Note: the PDK is modified. The flow below ran on ASAP7 with modified .lib files, in which the cells' delays, pin capacitances and power were randomly rescaled. The results are therefore not those of the original ASAP7. The other PDK files (.lef, .gds, wire RC) are unchanged.

--- src/rtl/alu_arb_pkg.sv ---
// Shared types and constants for the round-robin ALU arbiter.
// Optional build macro: ALU_ARB_FLAGS_EN (adds rsp_zero / rsp_neg flags).
package alu_arb_pkg;

    localparam int   ALU_W      = 16;
    localparam logic ALU_OP_ADD = 1'b0;
    localparam logic ALU_OP_SUB = 1'b1;

    typedef enum logic [1:0] {
        IDLE,
        ISSUE,
        WAIT,
        RESP
    } alu_arb_state_t;

endpackage

--- src/rtl/alu_arbiter_if.sv ---
// Request/response/ALU bundle between the requesters, the arbiter and the ALU.
// slave: arbiter side. master: requesters + ALU side.
// Optional build macro: ALU_ARB_FLAGS_EN (adds rsp_zero / rsp_neg).
interface alu_arbiter_if #(
    parameter int NREQ = 4,
    parameter int W    = alu_arb_pkg::ALU_W
);
    localparam int IW = $clog2(NREQ);

    logic [NREQ-1:0]   req_valid;
    logic [NREQ-1:0]   req_ready;
    logic [NREQ*W-1:0] req_a;
    logic [NREQ*W-1:0] req_b;
    logic [NREQ-1:0]   req_sub;

    logic              rsp_valid;
    logic              rsp_ready;
    logic [IW-1:0]     rsp_id;
    logic [W-1:0]      rsp_result;
`ifdef ALU_ARB_FLAGS_EN
    logic              rsp_zero;
    logic              rsp_neg;
`endif

    logic              alu_in;
    logic [W-1:0]      alu_operand1;
    logic [W-1:0]      alu_operand2;
    logic              alu_operation;
    logic [W-1:0]      alu_result;

`ifdef ALU_ARB_FLAGS_EN
    modport slave (
        input  req_valid, req_a, req_b, req_sub, rsp_ready, alu_result,
        output req_ready, rsp_valid, rsp_id, rsp_result, rsp_zero, rsp_neg,
        output alu_in, alu_operand1, alu_operand2, alu_operation
    );
    modport master (
        output req_valid, req_a, req_b, req_sub, rsp_ready, alu_result,
        input  req_ready, rsp_valid, rsp_id, rsp_result, rsp_zero, rsp_neg,
        input  alu_in, alu_operand1, alu_operand2, alu_operation
    );
`else
    modport slave (
        input  req_valid, req_a, req_b, req_sub, rsp_ready, alu_result,
        output req_ready, rsp_valid, rsp_id, rsp_result,
        output alu_in, alu_operand1, alu_operand2, alu_operation
    );
    modport master (
        output req_valid, req_a, req_b, req_sub, rsp_ready, alu_result,
        input  req_ready, rsp_valid, rsp_id, rsp_result,
        input  alu_in, alu_operand1, alu_operand2, alu_operation
    );
`endif

endinterface

--- src/rtl/rr_arbiter.sv ---
// Combinational round-robin picker: first asserted req at or after ptr,
// wrapping modulo NREQ. No state; the caller owns and advances ptr.
module rr_arbiter #(
    parameter  int NREQ = 4,
    localparam int IW   = $clog2(NREQ)
) (
    input  logic [NREQ-1:0] req,
    input  logic [IW-1:0]   ptr,
    output logic [NREQ-1:0] gnt,
    output logic [IW-1:0]   gnt_idx,
    output logic            any
);

    // Walk the requesters starting at ptr; the first hit wins.
    always_comb begin
        logic [IW:0] pos;
        gnt     = '0;
        gnt_idx = '0;
        any     = 1'b0;
        pos     = '0;
        for (int k = 0; k < NREQ; k++) begin
            // ptr + k stays below 2*NREQ, so one conditional subtract is a full modulo
            pos = {1'b0, ptr} + (IW+1)'(k);
            if (pos >= (IW+1)'(NREQ))
                pos = pos - (IW+1)'(NREQ);
            if (!any && req[pos[IW-1:0]]) begin
                any               = 1'b1;
                gnt[pos[IW-1:0]]  = 1'b1;
                gnt_idx           = pos[IW-1:0];
            end
        end
    end

endmodule

--- src/rtl/alu_arbiter.sv ---
// Round-robin sharing of one add/sub ALU between NREQ requesters.
// One op per transaction: accept -> strobe ALU -> capture result after a
// fixed one-cycle latency -> hold response until rsp_ready.
// Optional build macro: ALU_ARB_FLAGS_EN (registered rsp_zero / rsp_neg).
module alu_arbiter
    import alu_arb_pkg::*;
#(
    parameter int NREQ = 4,
    parameter int W    = ALU_W
) (
    input  logic          clk,
    input  logic          rst,
    alu_arbiter_if.slave  bus
);

    localparam int IW = $clog2(NREQ);

    alu_arb_state_t  state;
    logic [IW-1:0]   rr_ptr;
    logic [NREQ-1:0] gnt;
    logic [IW-1:0]   gnt_idx;
    logic            any;

    rr_arbiter #(.NREQ(NREQ)) u_rr (
        .req     (bus.req_valid),
        .ptr     (rr_ptr),
        .gnt     (gnt),
        .gnt_idx (gnt_idx),
        .any     (any)
    );

    // Grant is only offered while idle; held low throughout reset.
    assign bus.req_ready = (state == IDLE && !rst) ? gnt : '0;

    // Transaction FSM with registered ALU and response outputs.
    // The ALU done pulse is deliberately ignored: completion is by fixed latency.
    always_ff @(posedge clk or posedge rst) begin
        if (rst) begin
            state             <= IDLE;
            rr_ptr            <= '0;
            bus.alu_in        <= 1'b0;
            bus.alu_operand1  <= '0;
            bus.alu_operand2  <= '0;
            bus.alu_operation <= ALU_OP_ADD;
            bus.rsp_valid     <= 1'b0;
            bus.rsp_id        <= '0;
            bus.rsp_result    <= '0;
`ifdef ALU_ARB_FLAGS_EN
            bus.rsp_zero      <= 1'b0;
            bus.rsp_neg       <= 1'b0;
`endif
        end else begin
            case (state)
                IDLE: begin
                    // any implies req_valid[g] & req_ready[g] for the granted g
                    if (any) begin
                        bus.alu_operand1  <= bus.req_b[int'(gnt_idx)*W +: W];
                        bus.alu_operand2  <= bus.req_a[int'(gnt_idx)*W +: W];
                        bus.alu_operation <= bus.req_sub[gnt_idx];
                        bus.rsp_id        <= gnt_idx;
                        rr_ptr            <= (gnt_idx == IW'(NREQ-1)) ? '0 : gnt_idx + IW'(1);
                        bus.alu_in        <= 1'b1;
                        state             <= ISSUE;
                    end
                end
                ISSUE: begin
                    bus.alu_in <= 1'b0;
                    state      <= WAIT;
                end
                WAIT: begin
                    bus.rsp_result <= bus.alu_result;
`ifdef ALU_ARB_FLAGS_EN
                    bus.rsp_zero   <= (bus.alu_result == '0);
                    bus.rsp_neg    <= bus.alu_result[W-1];
`endif
                    bus.rsp_valid  <= 1'b1;
                    state          <= RESP;
                end
                RESP: begin
                    if (bus.rsp_ready) begin
                        bus.rsp_valid <= 1'b0;
                        state         <= IDLE;
                    end
                end
                default: state <= IDLE;
            endcase
        end
    end

endmodule

--- src/flat_wrapper.sv ---
// flat-port wrapper written by rule: the top's interface ports become plain ports
module alu_arbiter_flat import alu_arb_pkg::*;
#(
    parameter int NREQ = 4,
    parameter int W    = ALU_W
)
  (clk, rst, bus_req_valid, bus_req_a, bus_req_b, bus_req_sub, bus_rsp_ready, bus_alu_result, bus_req_ready, bus_rsp_valid, bus_rsp_id, bus_rsp_result, bus_alu_in, bus_alu_operand1, bus_alu_operand2, bus_alu_operation);
  alu_arbiter_if #(.NREQ(NREQ), .W(W)) bus_i ();
  input  logic clk;
  input  logic rst;
  input wire logic [$bits(bus_i.req_valid)-1:0] bus_req_valid;
  input wire logic [$bits(bus_i.req_a)-1:0] bus_req_a;
  input wire logic [$bits(bus_i.req_b)-1:0] bus_req_b;
  input wire logic [$bits(bus_i.req_sub)-1:0] bus_req_sub;
  input wire logic [$bits(bus_i.rsp_ready)-1:0] bus_rsp_ready;
  input wire logic [$bits(bus_i.alu_result)-1:0] bus_alu_result;
  output wire logic [$bits(bus_i.req_ready)-1:0] bus_req_ready;
  output wire logic [$bits(bus_i.rsp_valid)-1:0] bus_rsp_valid;
  output wire logic [$bits(bus_i.rsp_id)-1:0] bus_rsp_id;
  output wire logic [$bits(bus_i.rsp_result)-1:0] bus_rsp_result;
  output wire logic [$bits(bus_i.alu_in)-1:0] bus_alu_in;
  output wire logic [$bits(bus_i.alu_operand1)-1:0] bus_alu_operand1;
  output wire logic [$bits(bus_i.alu_operand2)-1:0] bus_alu_operand2;
  output wire logic [$bits(bus_i.alu_operation)-1:0] bus_alu_operation;
  assign bus_i.req_valid = bus_req_valid;
  assign bus_i.req_a = bus_req_a;
  assign bus_i.req_b = bus_req_b;
  assign bus_i.req_sub = bus_req_sub;
  assign bus_i.rsp_ready = bus_rsp_ready;
  assign bus_i.alu_result = bus_alu_result;
  assign bus_req_ready = bus_i.req_ready;
  assign bus_rsp_valid = bus_i.rsp_valid;
  assign bus_rsp_id = bus_i.rsp_id;
  assign bus_rsp_result = bus_i.rsp_result;
  assign bus_alu_in = bus_i.alu_in;
  assign bus_alu_operand1 = bus_i.alu_operand1;
  assign bus_alu_operand2 = bus_i.alu_operand2;
  assign bus_alu_operation = bus_i.alu_operation;
  alu_arbiter #(.NREQ(NREQ), .W(W)) u_core (.clk(clk), .rst(rst), .bus(bus_i));
endmodule
--- config.mk ---
export PLATFORM = asap7
export DESIGN_NAME = alu_arbiter_flat
export DESIGN_NICKNAME = d
export VERILOG_FILES = /design/src/rtl/alu_arb_pkg.sv /design/src/rtl/alu_arbiter_if.sv /design/src/rtl/rr_arbiter.sv /design/src/rtl/alu_arbiter.sv /design/src/flat_wrapper.sv
export SDC_FILE = /design/constraint.sdc
export NUM_CORES = 1
export LEC_CHECK = 0
export BC_NLDM_LIB_FILES = /design/modified/asap7sc7p5t_AO_RVT_FF_nldm_211120.lib /design/modified/asap7sc7p5t_INVBUF_RVT_FF_nldm_220122.lib /design/modified/asap7sc7p5t_OA_RVT_FF_nldm_211120.lib /design/modified/asap7sc7p5t_SIMPLE_RVT_FF_nldm_211120.lib /design/modified/asap7sc7p5t_SEQ_RVT_FF_nldm_220123.lib
export BUFFER_PORTS_ARGS = -buffer_cell BUFx2_ASAP7_75t_R
export CORE_ASPECT_RATIO = 0.7
export CORE_MARGIN = 0.5
export CORE_UTILIZATION = 44
export CORNER = BC
export DETAILED_ROUTE_END_ITERATION = 10
export GPL_TIMING_DRIVEN = 0
export PLACE_DENSITY_LB_ADDON = 0.12
export RECOVER_POWER = 25
export SETUP_SLACK_MARGIN = 2.0
export SYNTH_ARGS = -nofsm -noshare
export SYNTH_HDL_FRONTEND = slang
export SYNTH_SLANG_ARGS = --single-unit
--- constraint.sdc ---
# times in ps, capacitances in fF
create_clock -name clk -period 170 [get_ports clk]
set_clock_uncertainty 10 [all_clocks]
set_input_delay 8.5 -clock clk [delete_from_list [all_inputs] [get_ports clk]]
set_output_delay 8.5 -clock clk [all_outputs]
set_load 0.5 [all_outputs]
--- asap7_excerpts/config.mk ---
# From asap7/config.mk (excerpt)
# A value set with ?= is a default, which the design's own settings replace.
export DONT_USE_CELLS          = *x1p*_ASAP7* *xp*_ASAP7*
export DONT_USE_CELLS          += SDF* ICG*
export IO_PLACER_H             ?= M4
export IO_PLACER_V             ?= M5
export MIN_ROUTING_LAYER       ?= M2
export MIN_CLK_ROUTING_LAYER   ?= M4
export MAX_ROUTING_LAYER       ?= M7
--- asap7_excerpts/tech.lef ---
# From asap7/lef/asap7_tech_1x_201209.lef (excerpt)
LAYER M1
  TYPE ROUTING ;
  DIRECTION VERTICAL ;
  PITCH 0.036 ;
  WIDTH 0.018 ;
END M1
LAYER M2
  TYPE ROUTING ;
  DIRECTION HORIZONTAL ;
  WIDTH 0.018 ;
  PITCH 0.045 0.036 ;
END M2
LAYER M3
  TYPE ROUTING ;
  DIRECTION VERTICAL ;
  PITCH 0.036 ;
  WIDTH 0.018 ;
END M3
LAYER M4
  TYPE ROUTING ;
  DIRECTION HORIZONTAL ;
  PITCH 0.048 ;
  WIDTH 0.024 ;
END M4
LAYER M5
  TYPE ROUTING ;
  DIRECTION VERTICAL ;
  PITCH 0.048 ;
  WIDTH 0.024 ;
END M5
LAYER M6
  TYPE ROUTING ;
  DIRECTION HORIZONTAL ;
  PITCH 0.064 ;
  WIDTH 0.032 ;
END M6
LAYER M7
  TYPE ROUTING ;
  DIRECTION VERTICAL ;
  PITCH 0.064 ;
  WIDTH 0.032 ;
  TYPE ROUTING ;
  DIRECTION VERTICAL ;
END M7
# From asap7/lef/asap7sc7p5t_28_R_1x_220121a.lef (excerpt)
SITE asap7sc7p5t
  CLASS CORE ;
  SIZE 0.054 BY 0.270 ;
END asap7sc7p5t
--- asap7_excerpts/setRC.tcl ---
# From asap7/setRC.tcl (excerpt)
# kohm/um and fF/um, for estimates until the routed wires are extracted.
set_layer_rc -layer M2 -resistance 4.62311E-02 -capacitance 1.84542E-01
set_layer_rc -layer M3 -resistance 3.63251E-02 -capacitance 1.53955E-01
set_layer_rc -layer M4 -resistance 2.03083E-02 -capacitance 1.89434E-01
set_layer_rc -layer M5 -resistance 1.93005E-02 -capacitance 1.71593E-01
set_layer_rc -layer M6 -resistance 1.18619E-02 -capacitance 1.76146E-01
set_layer_rc -layer M7 -resistance 1.25311E-02 -capacitance 1.47030E-01
set_wire_rc -signal -resistance 3.23151E-02 -capacitance 1.73323E-01
set_wire_rc -clock -resistance 5.13971E-02 -capacitance 1.44549E-01
--- asap7_excerpts/modified/cells.lib ---
/* modified .lib (not the original values) */
/* Excerpt of the modified library that the flow read. It holds, for a selection of cell families,
   the type with the most total area after synthesis. It also covers part of the worst setup path
   after layout. Some of that path's arcs have their delay table, with only the index points near
   the path's slews and loads. Of an arc's conditions, only those that set its delay on the path are
   kept. Further tables are examples, with their first few index points only. Units and nominal
   conditions, the same in each file, are given once. Everything else is left out. */
/* /design/modified/asap7sc7p5t_AO_RVT_FF_nldm_211120.lib (modified) */
library (asap7sc7p5t_AO_RVT_FF_nldm_211120) {
  delay_model : table_lookup;
  capacitive_load_unit (1,ff);
  leakage_power_unit : "1pW";
  time_unit : "1ps";
  voltage_unit : "1V";
  nom_voltage : 0.77;
  lu_table_template (delay_template_7x7_x1) {
    variable_1 : input_net_transition;
    variable_2 : total_output_net_capacitance;
  }
  power_lut_template (power_template_7x7_x1) {
    variable_1 : input_transition_time;
    variable_2 : total_output_net_capacitance;
  }
  cell (AO221x1_ASAP7_75t_R) {
    area : 0.1458;
    leakage_power () {
      value : 88.5029;
    }
    pin (Y) {
      direction : output;
      function : "(A1 * A2) + (B1 * B2) + (C)";
      internal_power () {
        related_pin : "C";
        when : "(!A1 * !A2 * !B1 * !B2)";
        rise_power (power_template_7x7_x1) {
          index_1 ("5, 10, 20");
          index_2 ("0.72, 1.44");
          values ( \
            "0.24403, 0.253805", \
            "0.236871, 0.246189", \
            "0.229416, 0.233577" \
          );
        }
      }
    }
    pin (A1) {
      direction : input;
      capacitance : 0.524398;
      rise_capacitance : 0.51688;
      fall_capacitance : 0.524398;
    }
    pin (A2) {
      direction : input;
      capacitance : 0.490212;
      rise_capacitance : 0.487368;
      fall_capacitance : 0.490212;
    }
    pin (B1) {
      direction : input;
      capacitance : 0.570435;
      rise_capacitance : 0.570421;
      fall_capacitance : 0.570435;
    }
    pin (B2) {
      direction : input;
      capacitance : 0.537586;
      rise_capacitance : 0.537586;
      fall_capacitance : 0.532511;
    }
    pin (C) {
      direction : input;
      capacitance : 0.534412;
      rise_capacitance : 0.526688;
      fall_capacitance : 0.534412;
    }
  }
  cell (AO221x2_ASAP7_75t_R) {
    area : 0.16038;
    pin (Y) {
      direction : output;
      function : "(A1 * A2) + (B1 * B2) + (C)";
      timing () {
        related_pin : "A2";
        timing_sense : positive_unate;
        timing_type : combinational;
        when : "(A1 * B1 * !B2 * !C)";
        cell_fall (delay_template_7x7_x1) {
          index_1 ("10, 20, 40");
          index_2 ("1.44, 2.88, 5.76, 11.52");
          values ( \
            "27.2491, 30.2702, 35.1064, 43.1915", \
            "29.1405, 32.1554, 36.9967, 45.0946", \
            "32.344, 35.3685, 40.2416, 48.3579" \
          );
        }
      }
    }
    pin (A1) {
      direction : input;
      capacitance : 0.523944;
      rise_capacitance : 0.516695;
      fall_capacitance : 0.523944;
    }
    pin (A2) {
      direction : input;
      capacitance : 0.489429;
      rise_capacitance : 0.487333;
      fall_capacitance : 0.489429;
    }
    pin (B1) {
      direction : input;
      capacitance : 0.570629;
      rise_capacitance : 0.570541;
      fall_capacitance : 0.570629;
    }
    pin (B2) {
      direction : input;
      capacitance : 0.537131;
      rise_capacitance : 0.537131;
      fall_capacitance : 0.532441;
    }
    pin (C) {
      direction : input;
      capacitance : 0.533998;
      rise_capacitance : 0.526702;
      fall_capacitance : 0.533998;
    }
  }
}
/* /design/modified/asap7sc7p5t_INVBUF_RVT_FF_nldm_220122.lib (modified) */
library (asap7sc7p5t_INVBUF_RVT_FF_nldm_211120) {
  lu_table_template (delay_template_7x7_x1) {
    variable_1 : input_net_transition;
    variable_2 : total_output_net_capacitance;
  }
  cell (BUFx2_ASAP7_75t_R) {
    area : 0.0729;
    leakage_power () {
      value : 152.213;
    }
    pin (Y) {
      direction : output;
      function : "A";
    }
    pin (A) {
      direction : input;
      capacitance : 0.565501;
      rise_capacitance : 0.565501;
      fall_capacitance : 0.565172;
    }
  }
  cell (BUFx3_ASAP7_75t_R) {
    area : 0.08748;
    pin (Y) {
      direction : output;
      function : "A";
      timing () {
        related_pin : "A";
        timing_sense : positive_unate;
        timing_type : combinational;
        cell_fall (delay_template_7x7_x1) {
          index_1 ("10, 20, 40");
          index_2 ("2.88, 5.76, 11.52");
          values ( \
            "8.47044, 9.96072, 12.6005", \
            "10.1647, 11.6578, 14.3046", \
            "12.7564, 14.3157, 17.0146" \
          );
        }
      }
    }
    pin (A) {
      direction : input;
      capacitance : 0.679643;
      rise_capacitance : 0.679499;
      fall_capacitance : 0.679643;
    }
  }
  cell (INVx1_ASAP7_75t_R) {
    area : 0.04374;
    leakage_power () {
      value : 56.7522;
    }
    pin (Y) {
      direction : output;
      function : "!A";
      timing () {
        related_pin : "A";
        timing_sense : negative_unate;
        timing_type : combinational;
        cell_rise (delay_template_7x7_x1) {
          index_1 ("5, 10, 20");
          index_2 ("0.72, 1.44, 2.88");
          values ( \
            "5.09658, 7.03448, 10.8292", \
            "6.54694, 8.68469, 12.4623", \
            "8.59948, 11.4391, 15.9136" \
          );
        }
      }
    }
    pin (A) {
      direction : input;
      capacitance : 0.567484;
      rise_capacitance : 0.567453;
      fall_capacitance : 0.567484;
    }
  }
}
/* /design/modified/asap7sc7p5t_OA_RVT_FF_nldm_211120.lib (modified) */
library (asap7sc7p5t_OA_RVT_FF_nldm_211120) {
  lu_table_template (delay_template_7x7_x1) {
    variable_1 : input_net_transition;
    variable_2 : total_output_net_capacitance;
  }
  cell (OA211x2_ASAP7_75t_R) {
    area : 0.11664;
    leakage_power () {
      value : 223.036;
    }
    pin (Y) {
      direction : output;
      function : "(A1 * B * C) + (A2 * B * C)";
      timing () {
        related_pin : "C";
        timing_sense : positive_unate;
        timing_type : combinational;
        when : "(A1 * A2 * B)";
        cell_fall (delay_template_7x7_x1) {
          index_1 ("10, 20");
          index_2 ("1.44, 2.88, 5.76");
          values ( \
            "16.3422, 18.0053, 20.6428", \
            "18.2122, 19.8781, 22.507" \
          );
        }
      }
    }
    pin (A1) {
      direction : input;
      capacitance : 0.481638;
      rise_capacitance : 0.477609;
      fall_capacitance : 0.481638;
    }
    pin (A2) {
      direction : input;
      capacitance : 0.507673;
      rise_capacitance : 0.50736;
      fall_capacitance : 0.507673;
    }
    pin (B) {
      direction : input;
      capacitance : 0.388945;
      rise_capacitance : 0.388945;
      fall_capacitance : 0.382959;
    }
    pin (C) {
      direction : input;
      capacitance : 0.398062;
      rise_capacitance : 0.398062;
      fall_capacitance : 0.390836;
    }
  }
}
/* /design/modified/asap7sc7p5t_SIMPLE_RVT_FF_nldm_211120.lib (modified) */
library (asap7sc7p5t_SIMPLE_RVT_FF_nldm_250407) {
  lu_table_template (delay_template_7x7) {
    variable_1 : input_net_transition;
    variable_2 : total_output_net_capacitance;
  }
  power_lut_template (power_template_7x7) {
    variable_1 : input_transition_time;
    variable_2 : total_output_net_capacitance;
  }
  cell (AND2x2_ASAP7_75t_R) {
    area : 0.08748;
    cell_leakage_power : 180.951;
    leakage_power () {
      value : 180.951;
    }
    pin (Y) {
      direction : output;
      function : "(A * B)";
      timing () {
        related_pin : "A";
        timing_sense : positive_unate;
        timing_type : combinational;
        cell_fall (delay_template_7x7) {
          index_1 ("5, 10, 20, 40");
          index_2 ("1.44, 2.88");
          values ( \
            "9.4649, 10.9089", \
            "10.5535, 11.9975", \
            "12.682, 14.1268", \
            "16.0522, 17.5607" \
          );
        }
      }
      internal_power () {
        related_pin : "B";
        rise_power (power_template_7x7) {
          index_1 ("5, 10");
          index_2 ("1.44, 2.88, 5.76");
          values ( \
            "1.0048, 1.03836, 1.07066", \
            "0.989611, 1.01894, 1.0545" \
          );
        }
      }
    }
    pin (A) {
      direction : input;
      capacitance : 0.639046;
      rise_capacitance : 0.639046;
      fall_capacitance : 0.626287;
    }
    pin (B) {
      direction : input;
      capacitance : 0.652022;
      rise_capacitance : 0.651037;
      fall_capacitance : 0.652022;
    }
  }
  cell (NAND3x2_ASAP7_75t_R) {
    area : 0.2916;
    cell_leakage_power : 286.006;
    leakage_power () {
      value : 286.006;
    }
    pin (Y) {
      direction : output;
      function : "(!A) + (!B) + (!C)";
      timing () {
        related_pin : "A";
        timing_sense : negative_unate;
        timing_type : combinational;
        cell_rise (delay_template_7x7) {
          index_1 ("5, 10, 20");
          index_2 ("1.44, 2.88");
          values ( \
            "5.39616, 6.99103", \
            "6.55895, 8.12585", \
            "8.3888, 10.3569" \
          );
        }
      }
    }
    pin (A) {
      direction : input;
      capacitance : 2.57308;
      rise_capacitance : 2.56405;
      fall_capacitance : 2.57308;
    }
    pin (B) {
      direction : input;
      capacitance : 2.51064;
      rise_capacitance : 2.51064;
      fall_capacitance : 2.43074;
    }
    pin (C) {
      direction : input;
      capacitance : 2.3294;
      rise_capacitance : 2.3294;
      fall_capacitance : 2.24283;
    }
  }
  cell (NOR2x1_ASAP7_75t_R) {
    area : 0.08748;
    cell_leakage_power : 77.5252;
    leakage_power () {
      value : 77.5252;
    }
    pin (Y) {
      direction : output;
      function : "(!A * !B)";
      timing () {
        related_pin : "A";
        timing_sense : negative_unate;
        timing_type : combinational;
        cell_rise (delay_template_7x7) {
          index_1 ("5, 10");
          index_2 ("0.72, 1.44, 2.88");
          values ( \
            "5.97205, 7.63477, 10.8868", \
            "7.04476, 8.76055, 12.0289" \
          );
        }
      }
    }
    pin (A) {
      direction : input;
      capacitance : 1.24196;
      rise_capacitance : 1.20013;
      fall_capacitance : 1.24196;
    }
    pin (B) {
      direction : input;
      capacitance : 1.25878;
      rise_capacitance : 1.25878;
      fall_capacitance : 1.25654;
    }
  }
  cell (OR3x1_ASAP7_75t_R) {
    area : 0.08748;
    cell_leakage_power : 123.043;
    leakage_power () {
      value : 123.043;
    }
    pin (Y) {
      direction : output;
      function : "(A) + (B) + (C)";
      timing () {
        related_pin : "A";
        timing_sense : positive_unate;
        timing_type : combinational;
        cell_rise (delay_template_7x7) {
          index_1 ("5, 10");
          index_2 ("0.72, 1.44, 2.88");
          values ( \
            "8.98698, 10.8595, 14.3692", \
            "10.253, 12.1279, 15.6443" \
          );
        }
      }
    }
    pin (A) {
      direction : input;
      capacitance : 0.673306;
      rise_capacitance : 0.673306;
      fall_capacitance : 0.672041;
    }
    pin (B) {
      direction : input;
      capacitance : 0.631583;
      rise_capacitance : 0.619504;
      fall_capacitance : 0.631583;
    }
    pin (C) {
      direction : input;
      capacitance : 0.665656;
      rise_capacitance : 0.652158;
      fall_capacitance : 0.665656;
    }
  }
  cell (TIEHIx1_ASAP7_75t_R) {
    area : 0.04374;
    cell_leakage_power : 1.62591;
    leakage_power () {
      value : 1.62591;
    }
    pin (H) {
      direction : output;
      function : "1";
    }
  }
  cell (XNOR2x2_ASAP7_75t_R) {
    area : 0.16038;
    cell_leakage_power : 291.75;
    leakage_power () {
      value : 291.75;
    }
    pin (Y) {
      direction : output;
      function : "(A * B) + (!A * !B)";
      timing () {
        related_pin : "A";
        timing_sense : non_unate;
        timing_type : combinational;
        cell_rise (delay_template_7x7) {
          index_1 ("5, 10, 20");
          index_2 ("1.44, 2.88, 5.76");
          values ( \
            "13.2706, 14.7217, 17.327", \
            "14.01, 15.4646, 18.0673", \
            "15.3043, 16.757, 19.3664" \
          );
        }
      }
    }
    pin (A) {
      direction : input;
      capacitance : 0.974016;
      rise_capacitance : 0.968247;
      fall_capacitance : 0.974016;
    }
    pin (B) {
      direction : input;
      capacitance : 0.912906;
      rise_capacitance : 0.912906;
      fall_capacitance : 0.826395;
    }
  }
}
/* /design/modified/asap7sc7p5t_SEQ_RVT_FF_nldm_220123.lib (modified) */
library (asap7sc7p5t_SEQ_RVT_FF_nldm_220123) {
  lu_table_template (delay_template_7x7) {
    variable_1 : input_net_transition;
    variable_2 : total_output_net_capacitance;
  }
  power_lut_template (passive_power_template_7x1) {
    variable_1 : input_transition_time;
  }
  cell (DFFASRHQNx1_ASAP7_75t_R) {
    area : 0.37908;
    leakage_power () {
      value : 200.205;
    }
    pin (QN) {
      direction : output;
      function : "IQN";
      timing () {
        related_pin : "CLK";
        timing_sense : non_unate;
        timing_type : rising_edge;
        cell_fall (delay_template_7x7) {
          index_1 ("5, 10, 20");
          index_2 ("1.44, 2.88, 5.76");
          values ( \
            "25.0732, 28.9891, 34.9617", \
            "26.0263, 29.9426, 35.9134", \
            "27.7598, 31.6814, 37.6526" \
          );
        }
      }
    }
    pin (CLK) {
      direction : input;
      capacitance : 0.488057;
      rise_capacitance : 0.488057;
      fall_capacitance : 0.487869;
      internal_power () {
        when : "(!D * !RESETN * !SETN * !QN)";
        rise_power (passive_power_template_7x1) {
          index_1 ("5, 10");
          values ( \
            "0.41478, 0.408778" \
          );
        }
      }
    }
    pin (D) {
      direction : input;
      capacitance : 0.604726;
      rise_capacitance : 0.604726;
      fall_capacitance : 0.601896;
    }
    pin (RESETN) {
      direction : input;
      capacitance : 0.778822;
      rise_capacitance : 0.778822;
      fall_capacitance : 0.776294;
    }
    pin (SETN) {
      direction : input;
      capacitance : 1.12953;
      rise_capacitance : 1.12725;
      fall_capacitance : 1.12953;
    }
    ff (IQN,IQNN) {
      clear : "!SETN";
      clocked_on : "CLK";
      next_state : "!D";
      preset : "!RESETN";
    }
  }
}
# results with the modified .lib
### After elaboration in Yosys (flattened, before gate mapping)

Index checks and enable logic that the tools add are counted.

| storage, ports and cells | value |
|---|---|
| bits in registers | 57 |
| output and inout bits | 57 |

| cells by class | value |
|---|---|
| $add $sub $neg | 8 |
| $lt $le $gt $ge | 13 |
| eq/ne operators | 6 |
| shift-type cells | 2 |
| mux-type cells | 43 |
| bitwise operators | 3 |
| reductions and logical operators | 19 |

Operators with widths:

| kind | count |
|---|---|
| variable part select 64 x 7 -> 16 bit | 2 |
| two-way mux 2 bit | 11 |
| two-way mux 4 bit | 5 |
| less-than comparator 2 x 3 -> 1 bit, second input constant | 5 |
| two-way mux 1 bit | 15 |
| bitwise OR 4 bit | 3 |
| binary-select mux 1 bit (select 2 bit) | 5 |
| greater-or-equal comparator 3 bit, second input constant | 3 |
| demux 1 bit (select 2 bit) | 4 |
| greater-or-equal comparator 2 x 1 -> 1 bit, second input constant | 4 |
| logical AND 1 bit | 8 |
| one-hot mux 2 bit (4 select lines) | 1 |
| AND reduction 2 bit | 4 |
| subtractor 2 x 1 -> 2 bit, second input constant | 4 |
| adder 2 x 2 -> 3 bit, second input constant | 2 |
| == test 2 bit, second input constant | 3 |
| zero test 1 bit | 4 |
| one-hot mux 1 bit (2 select lines) | 2 |
| nonzero test 2 bit | 2 |
| adder 2 x 1 -> 3 bit, second input constant | 1 |
| greater-or-equal comparator 2 x 3 -> 1 bit, second input constant | 1 |
| adder 2 x 1 -> 2 bit, second input constant | 1 |
| == test 2 x 1 -> 1 bit, second input constant | 1 |
| zero test 2 bit | 1 |
| 2 further kinds | 2 |

### Longest topological paths before layout

| logic depth | value |
|---|---|
| word-level depth | 16 |
| gate-level depth with buffers | 8 |
| gate-level depth less buffers | 5 |

### Modules after synthesis

Synthesis repeated with hierarchy kept, for this count alone.

| second synthesis, totals | value |
|---|---|
| cells, all modules | 399 |
| area total of the unflattened synthesis | 52.794 um^2 |

Modules (own cells, without submodules):

| module | instances | cells each | area an instance (um^2) | seq. area each (um^2) |
|---|---|---|---|---|
| alu_arbiter | 1 | 370 | 49.732 | 21.608 |
| rr_arbiter | 1 | 29 | 3.062 | 0.000 |

### Worst setup path before layout

No wires, ideal clock.

| timing path | value |
|---|---|
| path kind | input-to-output |
| start point | in rst |
| end point | out bus_req_ready[0] |
| data arrival time | 163.1 ps |
| data required time | 151.5 ps |
| setup slack | -11.6 ps |
| cell stages on the path | 3 |
| path buffers | 0 |
| cell sequence | INVx1 > AND3x1 > AND3x1 |

| on the way | value |
|---|---|
| cells in the longest elaborated chain, start to end | 3 |

RTL lines:

| what | RTL line | text |
|---|---|---|
| start: declaration | flat_wrapper.sv:10 | `input logic rst;` |
| zero test 1 bit | alu_arbiter.sv:33 | `assign bus.req_ready = (state == IDLE && !rst) ? gnt : '0;` |
| logical AND 1 bit | alu_arbiter.sv:33 |  |
| two-way mux 4 bit | alu_arbiter.sv:33 |  |
| end: declaration | flat_wrapper.sv:17 | `output wire logic [$bits(bus_i.req_ready)-1:0] bus_req_ready;` |

No other way between the ends.

### Worst setup path after layout

| timing path | value |
|---|---|
| start point | reg u_core.rr_ptr[1] |
| end point | reg, netlist name u_core.bus.alu_operand2[1] |

| on the way | value |
|---|---|
| cells in the longest elaborated chain, start to end | 15 |
| elaborated cells between the ends (all ways) | 39 |

RTL lines:

| what | RTL line | text |
|---|---|---|
| start: declaration | alu_arbiter.sv:19 | `logic [IW-1:0] rr_ptr;` |
| start signal: assignment | alu_arbiter.sv:61 | `rr_ptr <= (gnt_idx == IW'(NREQ-1)) ? '0 : gnt_idx + IW'(1);` |
| branches (longest 15 deep; another with adder 2 x 1 -> 3 bit) | n/a |  |

Several ways; the timed one is not identified. The select of a mux whose other input is x is not followed.
A chain may end at the register's enable or synchronous reset.

### The excerpt's cells in the synthesized netlist

Instances and area:

| library cell | count | area of all instances (um^2) |
|---|---|---|
| DFFASRHQNx1 | 57 | 21.608 |
| AO221x1 | 66 | 9.623 |
| AND2x2 | 68 | 5.949 |
| OA211x2 | 33 | 3.849 |
| INVx1 | 63 | 2.756 |
| BUFx2 | 33 | 2.406 |
| AO221x2 | 2 | 0.321 |
| NAND3x2 | 1 | 0.292 |
| BUFx3 | 2 | 0.175 |
| NOR2x1 | 2 | 0.175 |
| OR3x1 | 2 | 0.175 |
| XNOR2x2 | 1 | 0.160 |
| TIEHIx1 | 1 | 0.044 |
| other types (13) | 74 | 7.742 |
| total | 405 | 55.273 |

### Worst setup path after layout, arc by arc

With extracted wires. A load is pins plus wire; the timer also models wire resistance, so a delay can differ from the table's value at that load.

| launch | value |
|---|---|
| path kind | reg-to-reg |
| launch clock arrival | 24.1 ps |

Arcs:

| library cell | arc | edges | wire delay to the input (ps) | input slew (ps) | load (fF) | arc delay (ps) |
|---|---|---|---|---|---|---|
| DFFASRHQNx1 | CLK to QN | rise to fall | 0.0 | 7.9 | 3.01 | 29.7 |
| AND2x2 | A to Y | fall to fall | 0.3 | 17.4 | 0.71 | 11.4 |
| AO21x1 | B to Y | fall to fall | 0.1 | 3.6 | 2.00 | 18.6 |
| AO221x2 | A2 to Y | fall to fall | 0.1 | 13.9 | 4.83 | 34.1 |
| BUFx3 | A to Y | fall to fall | 0.4 | 20.3 | 2.93 | 10.1 |
| BUFx6f | A to Y | fall to fall | 0.3 | 5.0 | 6.60 | 7.2 |
| AO221x1 | A1 to Y | fall to fall | 0.7 | 5.7 | 1.00 | 22.0 |
| OA211x2 | C to Y | fall to fall | 0.1 | 10.3 | 0.63 | 15.5 |

| at the end point | value |
|---|---|
| data arrival time | 174.7 ps |
| data required time | 181.9 ps |
| setup slack | 7.2 ps |

# results with the modified .lib
==> impl_results.md <==
- Status: finished, violations left
- Failing checks: negative hold slack
- 1st-iter DRT viols: about 240
- CTS tree: done
- Worst-path cell chain: AND2x2, AO21x1, AO221x2, BUFx3, BUFx6f, AO221x1, OA211x2
- Unrepaired setup endpoints after global routing: no
- Max-Cap Viols: 0
- Critical path type: flip-flop to flip-flop
- # fillers: 708
- Worst-case reg-to-reg path depth: 7
- Internal reg-to-reg setup slack: 7 ps
- Gr usage total: 0.133
- Reg2reg start: u_core.rr_ptr[1]
- Nets: about 910
- Ant diodes: 0
- Worst path slowest cell: AO221x2
- Area grow syn2layout: 50.3%
- Horiz. Die Dim: 14.4 um
- Area of the multi-input gates: 27.5 sq um
- Number of buffers added on ports: 209
- Num Clock Sinks: 57
- Ratio of cells with drive above 1 in the final layout: 0.619
- Clock Pin Slew Worst Setup and Hold Paths: approximately 8.9 ps
- Max H-tree Level: 3
- Yosys warning count: 1
- Setup_tns: 0 ps
- Syn avg cell area: 0.136 sq um
- Pins Over Slew Limit: 0
- FMAX: 6140 MHz
- Crit. End Element: flip-flop
- Post-layout min period: 163 ps
- Routability Congestion: 0.589
- Drt pass-1 iters: 4
- Post-synthesis register bit count: 57
- Clk root buf: BUFx4
- Drt drc: 0
- Wire length on M2: 572 um
- FP Rows: 34
- Critical R2R Capture: u_core.bus.alu_operand2[1]
- Tot Pwr: 4400 uW
- Headroom to the max-slew limit: 0.485
- Register area share after synthesis: 0.391
- Number of global-route vias before repair: about 5500
- Tcrit/Tclk final: 0.958
- Die area: 149 sq um
- Clock Latency Late Sink: 24 ps
- Synthesized cell area: 55.3 sq um
- Synthesized netlist cell count: roughly 410
- DIE HEIGHT: 10.4 um
- HP Class: input pin to async pin
- Starting density of the core: 0.451
- Final hold vios: 4
- Vias/cell: between 6 and 7
- Routed Antenna Nets: 0
- Via Count: about 5700
- Worst hold slack: -3.59 ps
- Wire length on M4: 228 um
- Bufs on Longest Clock Path: 2
- PD cells: 53000 mW/mm^2
- Largest net degree at the start of global routing: 59
- Crit path DAT: ~170 ps
- CORE AREA: 122 sq um
- Global-route wire length before repair: 2530 um
- M3 Wirelength: 722 um
- Crit-path max cell delay: around 34 ps
- CTS Buf Count: 9
- Top-level port count: 212
- Crit path launch type: flip-flop
- Crit path max fanout: 10
- Wire per inst: 1.96 um
- Pleak: 0.0716 uW
- WP data required: 182 ps
- Routed WL: 1630 um
- Synth cell types: 26
- Maximum VDD drop: 0.0137 V
- Endpoints failing setup: 0
- Post-DP HPWL: 1180 um
- Worst-margin pin slew: between 150 and 200 ps
- Register area: 21.6 sq um
- Global route overflow: 0
cells by family after synthesis:
family / count (synthesis) / synth area share
compound gates: 154 / 0.349
buf+inv: 104 / 0.112
simple gates: 88 / 0.144
flops: 57 / 0.391
xor+xnor: 1 / 0.00290
other cells: 1 / 0.000791
worst max-delay path: cells and delay by family (launching register included):
kind / cells / cell delay [ps]
AOI/OAI and AO/OA: 4 / 90
and+or+nand+nor: 1 / 11
buffers and inverters: 2 / 17
DFF: 1 / 30
timing repair:
item                                   CTS  global route
gates cloned                             0             0
setup endpoints to repair                9             8
resized for setup                        3            15
hold buffers                            66             0
endpoints found under the hold margin   19             0
pin swaps                                2            14
setup buffers                            5             6
final cells by class:
cell class	instances	share of cell area
Tie cell	57	0.0300
Buffer	40	0.0442
Clock inverter	1	0.00105
Inverter	63	0.0337
Timing Repair Buffer	286	0.255
Tap cell	68	0.0239
Sequential cell	57	0.260
Clock buffer	14	0.0218
Multi-Input combinational cell	243	0.331
stage by stage:
| step | instances | worst slack (ps) | instance area [sq um] | hold WS, ps | util |
|---|---|---|---|---|---|
| 6_report | 829 | 7.18 | 83.1 | -3.59 | 0.678 |
| 5_1_grt | 829 | 4.14 | 83.1 | 0.469 | 0.678 |
| 4_1_cts | 824 | 4.27 | 82.2 | 1.68 | 0.671 |
| 3_5_place_dp | 738 | 2.70 | 75.0 | 6.80 | 0.612 |
| 3_3_place_gp | 738 | 4.00 | 75.0 | 6.72 | 0.612 |
| 2_1_floorplan | 461 | 11.1 | 57.7 | 0.663 | - |
report_power, final:
| group | internal [uW] | total, uW | switching, uW |
|---|---|---|---|
| Combinational | 1710 | 2550 | 831 |
| Clock | 451 | 636 | 184 |
| Sequential | 1150 | 1220 | 68.3 |
worst max path at each step:
stage,cells past startpoint,to,start,slack [ps]
3_3_place_gp,8,u_core.bus.alu_operand1[14],u_core.rr_ptr[1],4
5_1_grt,6,bus_req_ready[2],u_core.rr_ptr[1],4
2_1_floorplan,8,u_core.bus.alu_operand1[10],u_core.rr_ptr[1],11
4_1_cts,6,bus_req_ready[2],u_core.rr_ptr[1],4
3_5_place_dp,8,u_core.bus.alu_operand1[9],u_core.rr_ptr[1],3
6_report,7,u_core.bus.alu_operand2[1],u_core.rr_ptr[1],7
layer usage:
metal	GRT usage	vias up	share of wire
M6	0	0	0
M2	0.300	2881	0.35
M1	-	2103	-
M7	0	-	0
M5	0.0551	0	0.064
M4	0.0520	157	0.14
M3	0.250	543	0.44
cells in the mapped netlist:
| master | n | area share |
|---|---|---|
| OR3x1 | 2 | 0.0032 |
| TIEHIx1 | 1 | 0.00079 |
| NOR2x1 | 2 | 0.0032 |
| BUFx6f | 6 | 0.016 |
| OR4x1 | 1 | 0.0018 |
| OAI22x1 | 1 | 0.0026 |
| XNOR2x2 | 1 | 0.0029 |
| AOI211x1 | 1 | 0.0032 |
| OR4x2 | 1 | 0.0021 |
| BUFx2 | 33 | 0.044 |
| OA211x2 | 33 | 0.070 |
| OA21x2 | 20 | 0.037 |
| AOI22x1 | 1 | 0.0026 |
| NAND2x1 | 3 | 0.0047 |
| AND3x1 | 10 | 0.016 |
| AO211x2 | 1 | 0.0042 |
| NAND3x2 | 1 | 0.0053 |
| AND2x2 | 68 | 0.11 |
| AOI21x1 | 3 | 0.0063 |
| INVx1 | 63 | 0.050 |
| AO31x2 | 1 | 0.0042 |
| AO221x2 | 2 | 0.0058 |
| AO221x1 | 66 | 0.17 |
| AO21x1 | 25 | 0.040 |
| BUFx3 | 2 | 0.0032 |
| DFFASRHQNx1 | 57 | 0.39 |
registers in the layout, indices dropped and copies added, names as in the netlist:
| signal | cells |
|---|---|
| u_core.bus.alu_operand1 | 16 |
| u_core.bus.alu_in | 1 |
| u_core.bus.rsp_valid | 1 |
| u_core.bus.alu_operation | 1 |
| u_core.bus.rsp_result | 16 |
| u_core.state | 2 |
| u_core.bus.rsp_id | 2 |
| u_core.bus.alu_operand2 | 16 |
| u_core.rr_ptr | 2 |
cell usage in the layout, fill, tap and decap left out, types with 12 or more instances in the layout:
cell,Yosys,final
AO221x1,66,66
BUFx2,33,303
BUFx3,2,12
AND2x2,68,67
BUFx6f,6,12
TIEHIx1,1,57
INVx1,63,61
OA21x2,20,20
AO21x1,25,25
OA211x2,33,33
DFFASRHQNx1,57,57
No activity file was read; power rests on OpenSTA's default activity.
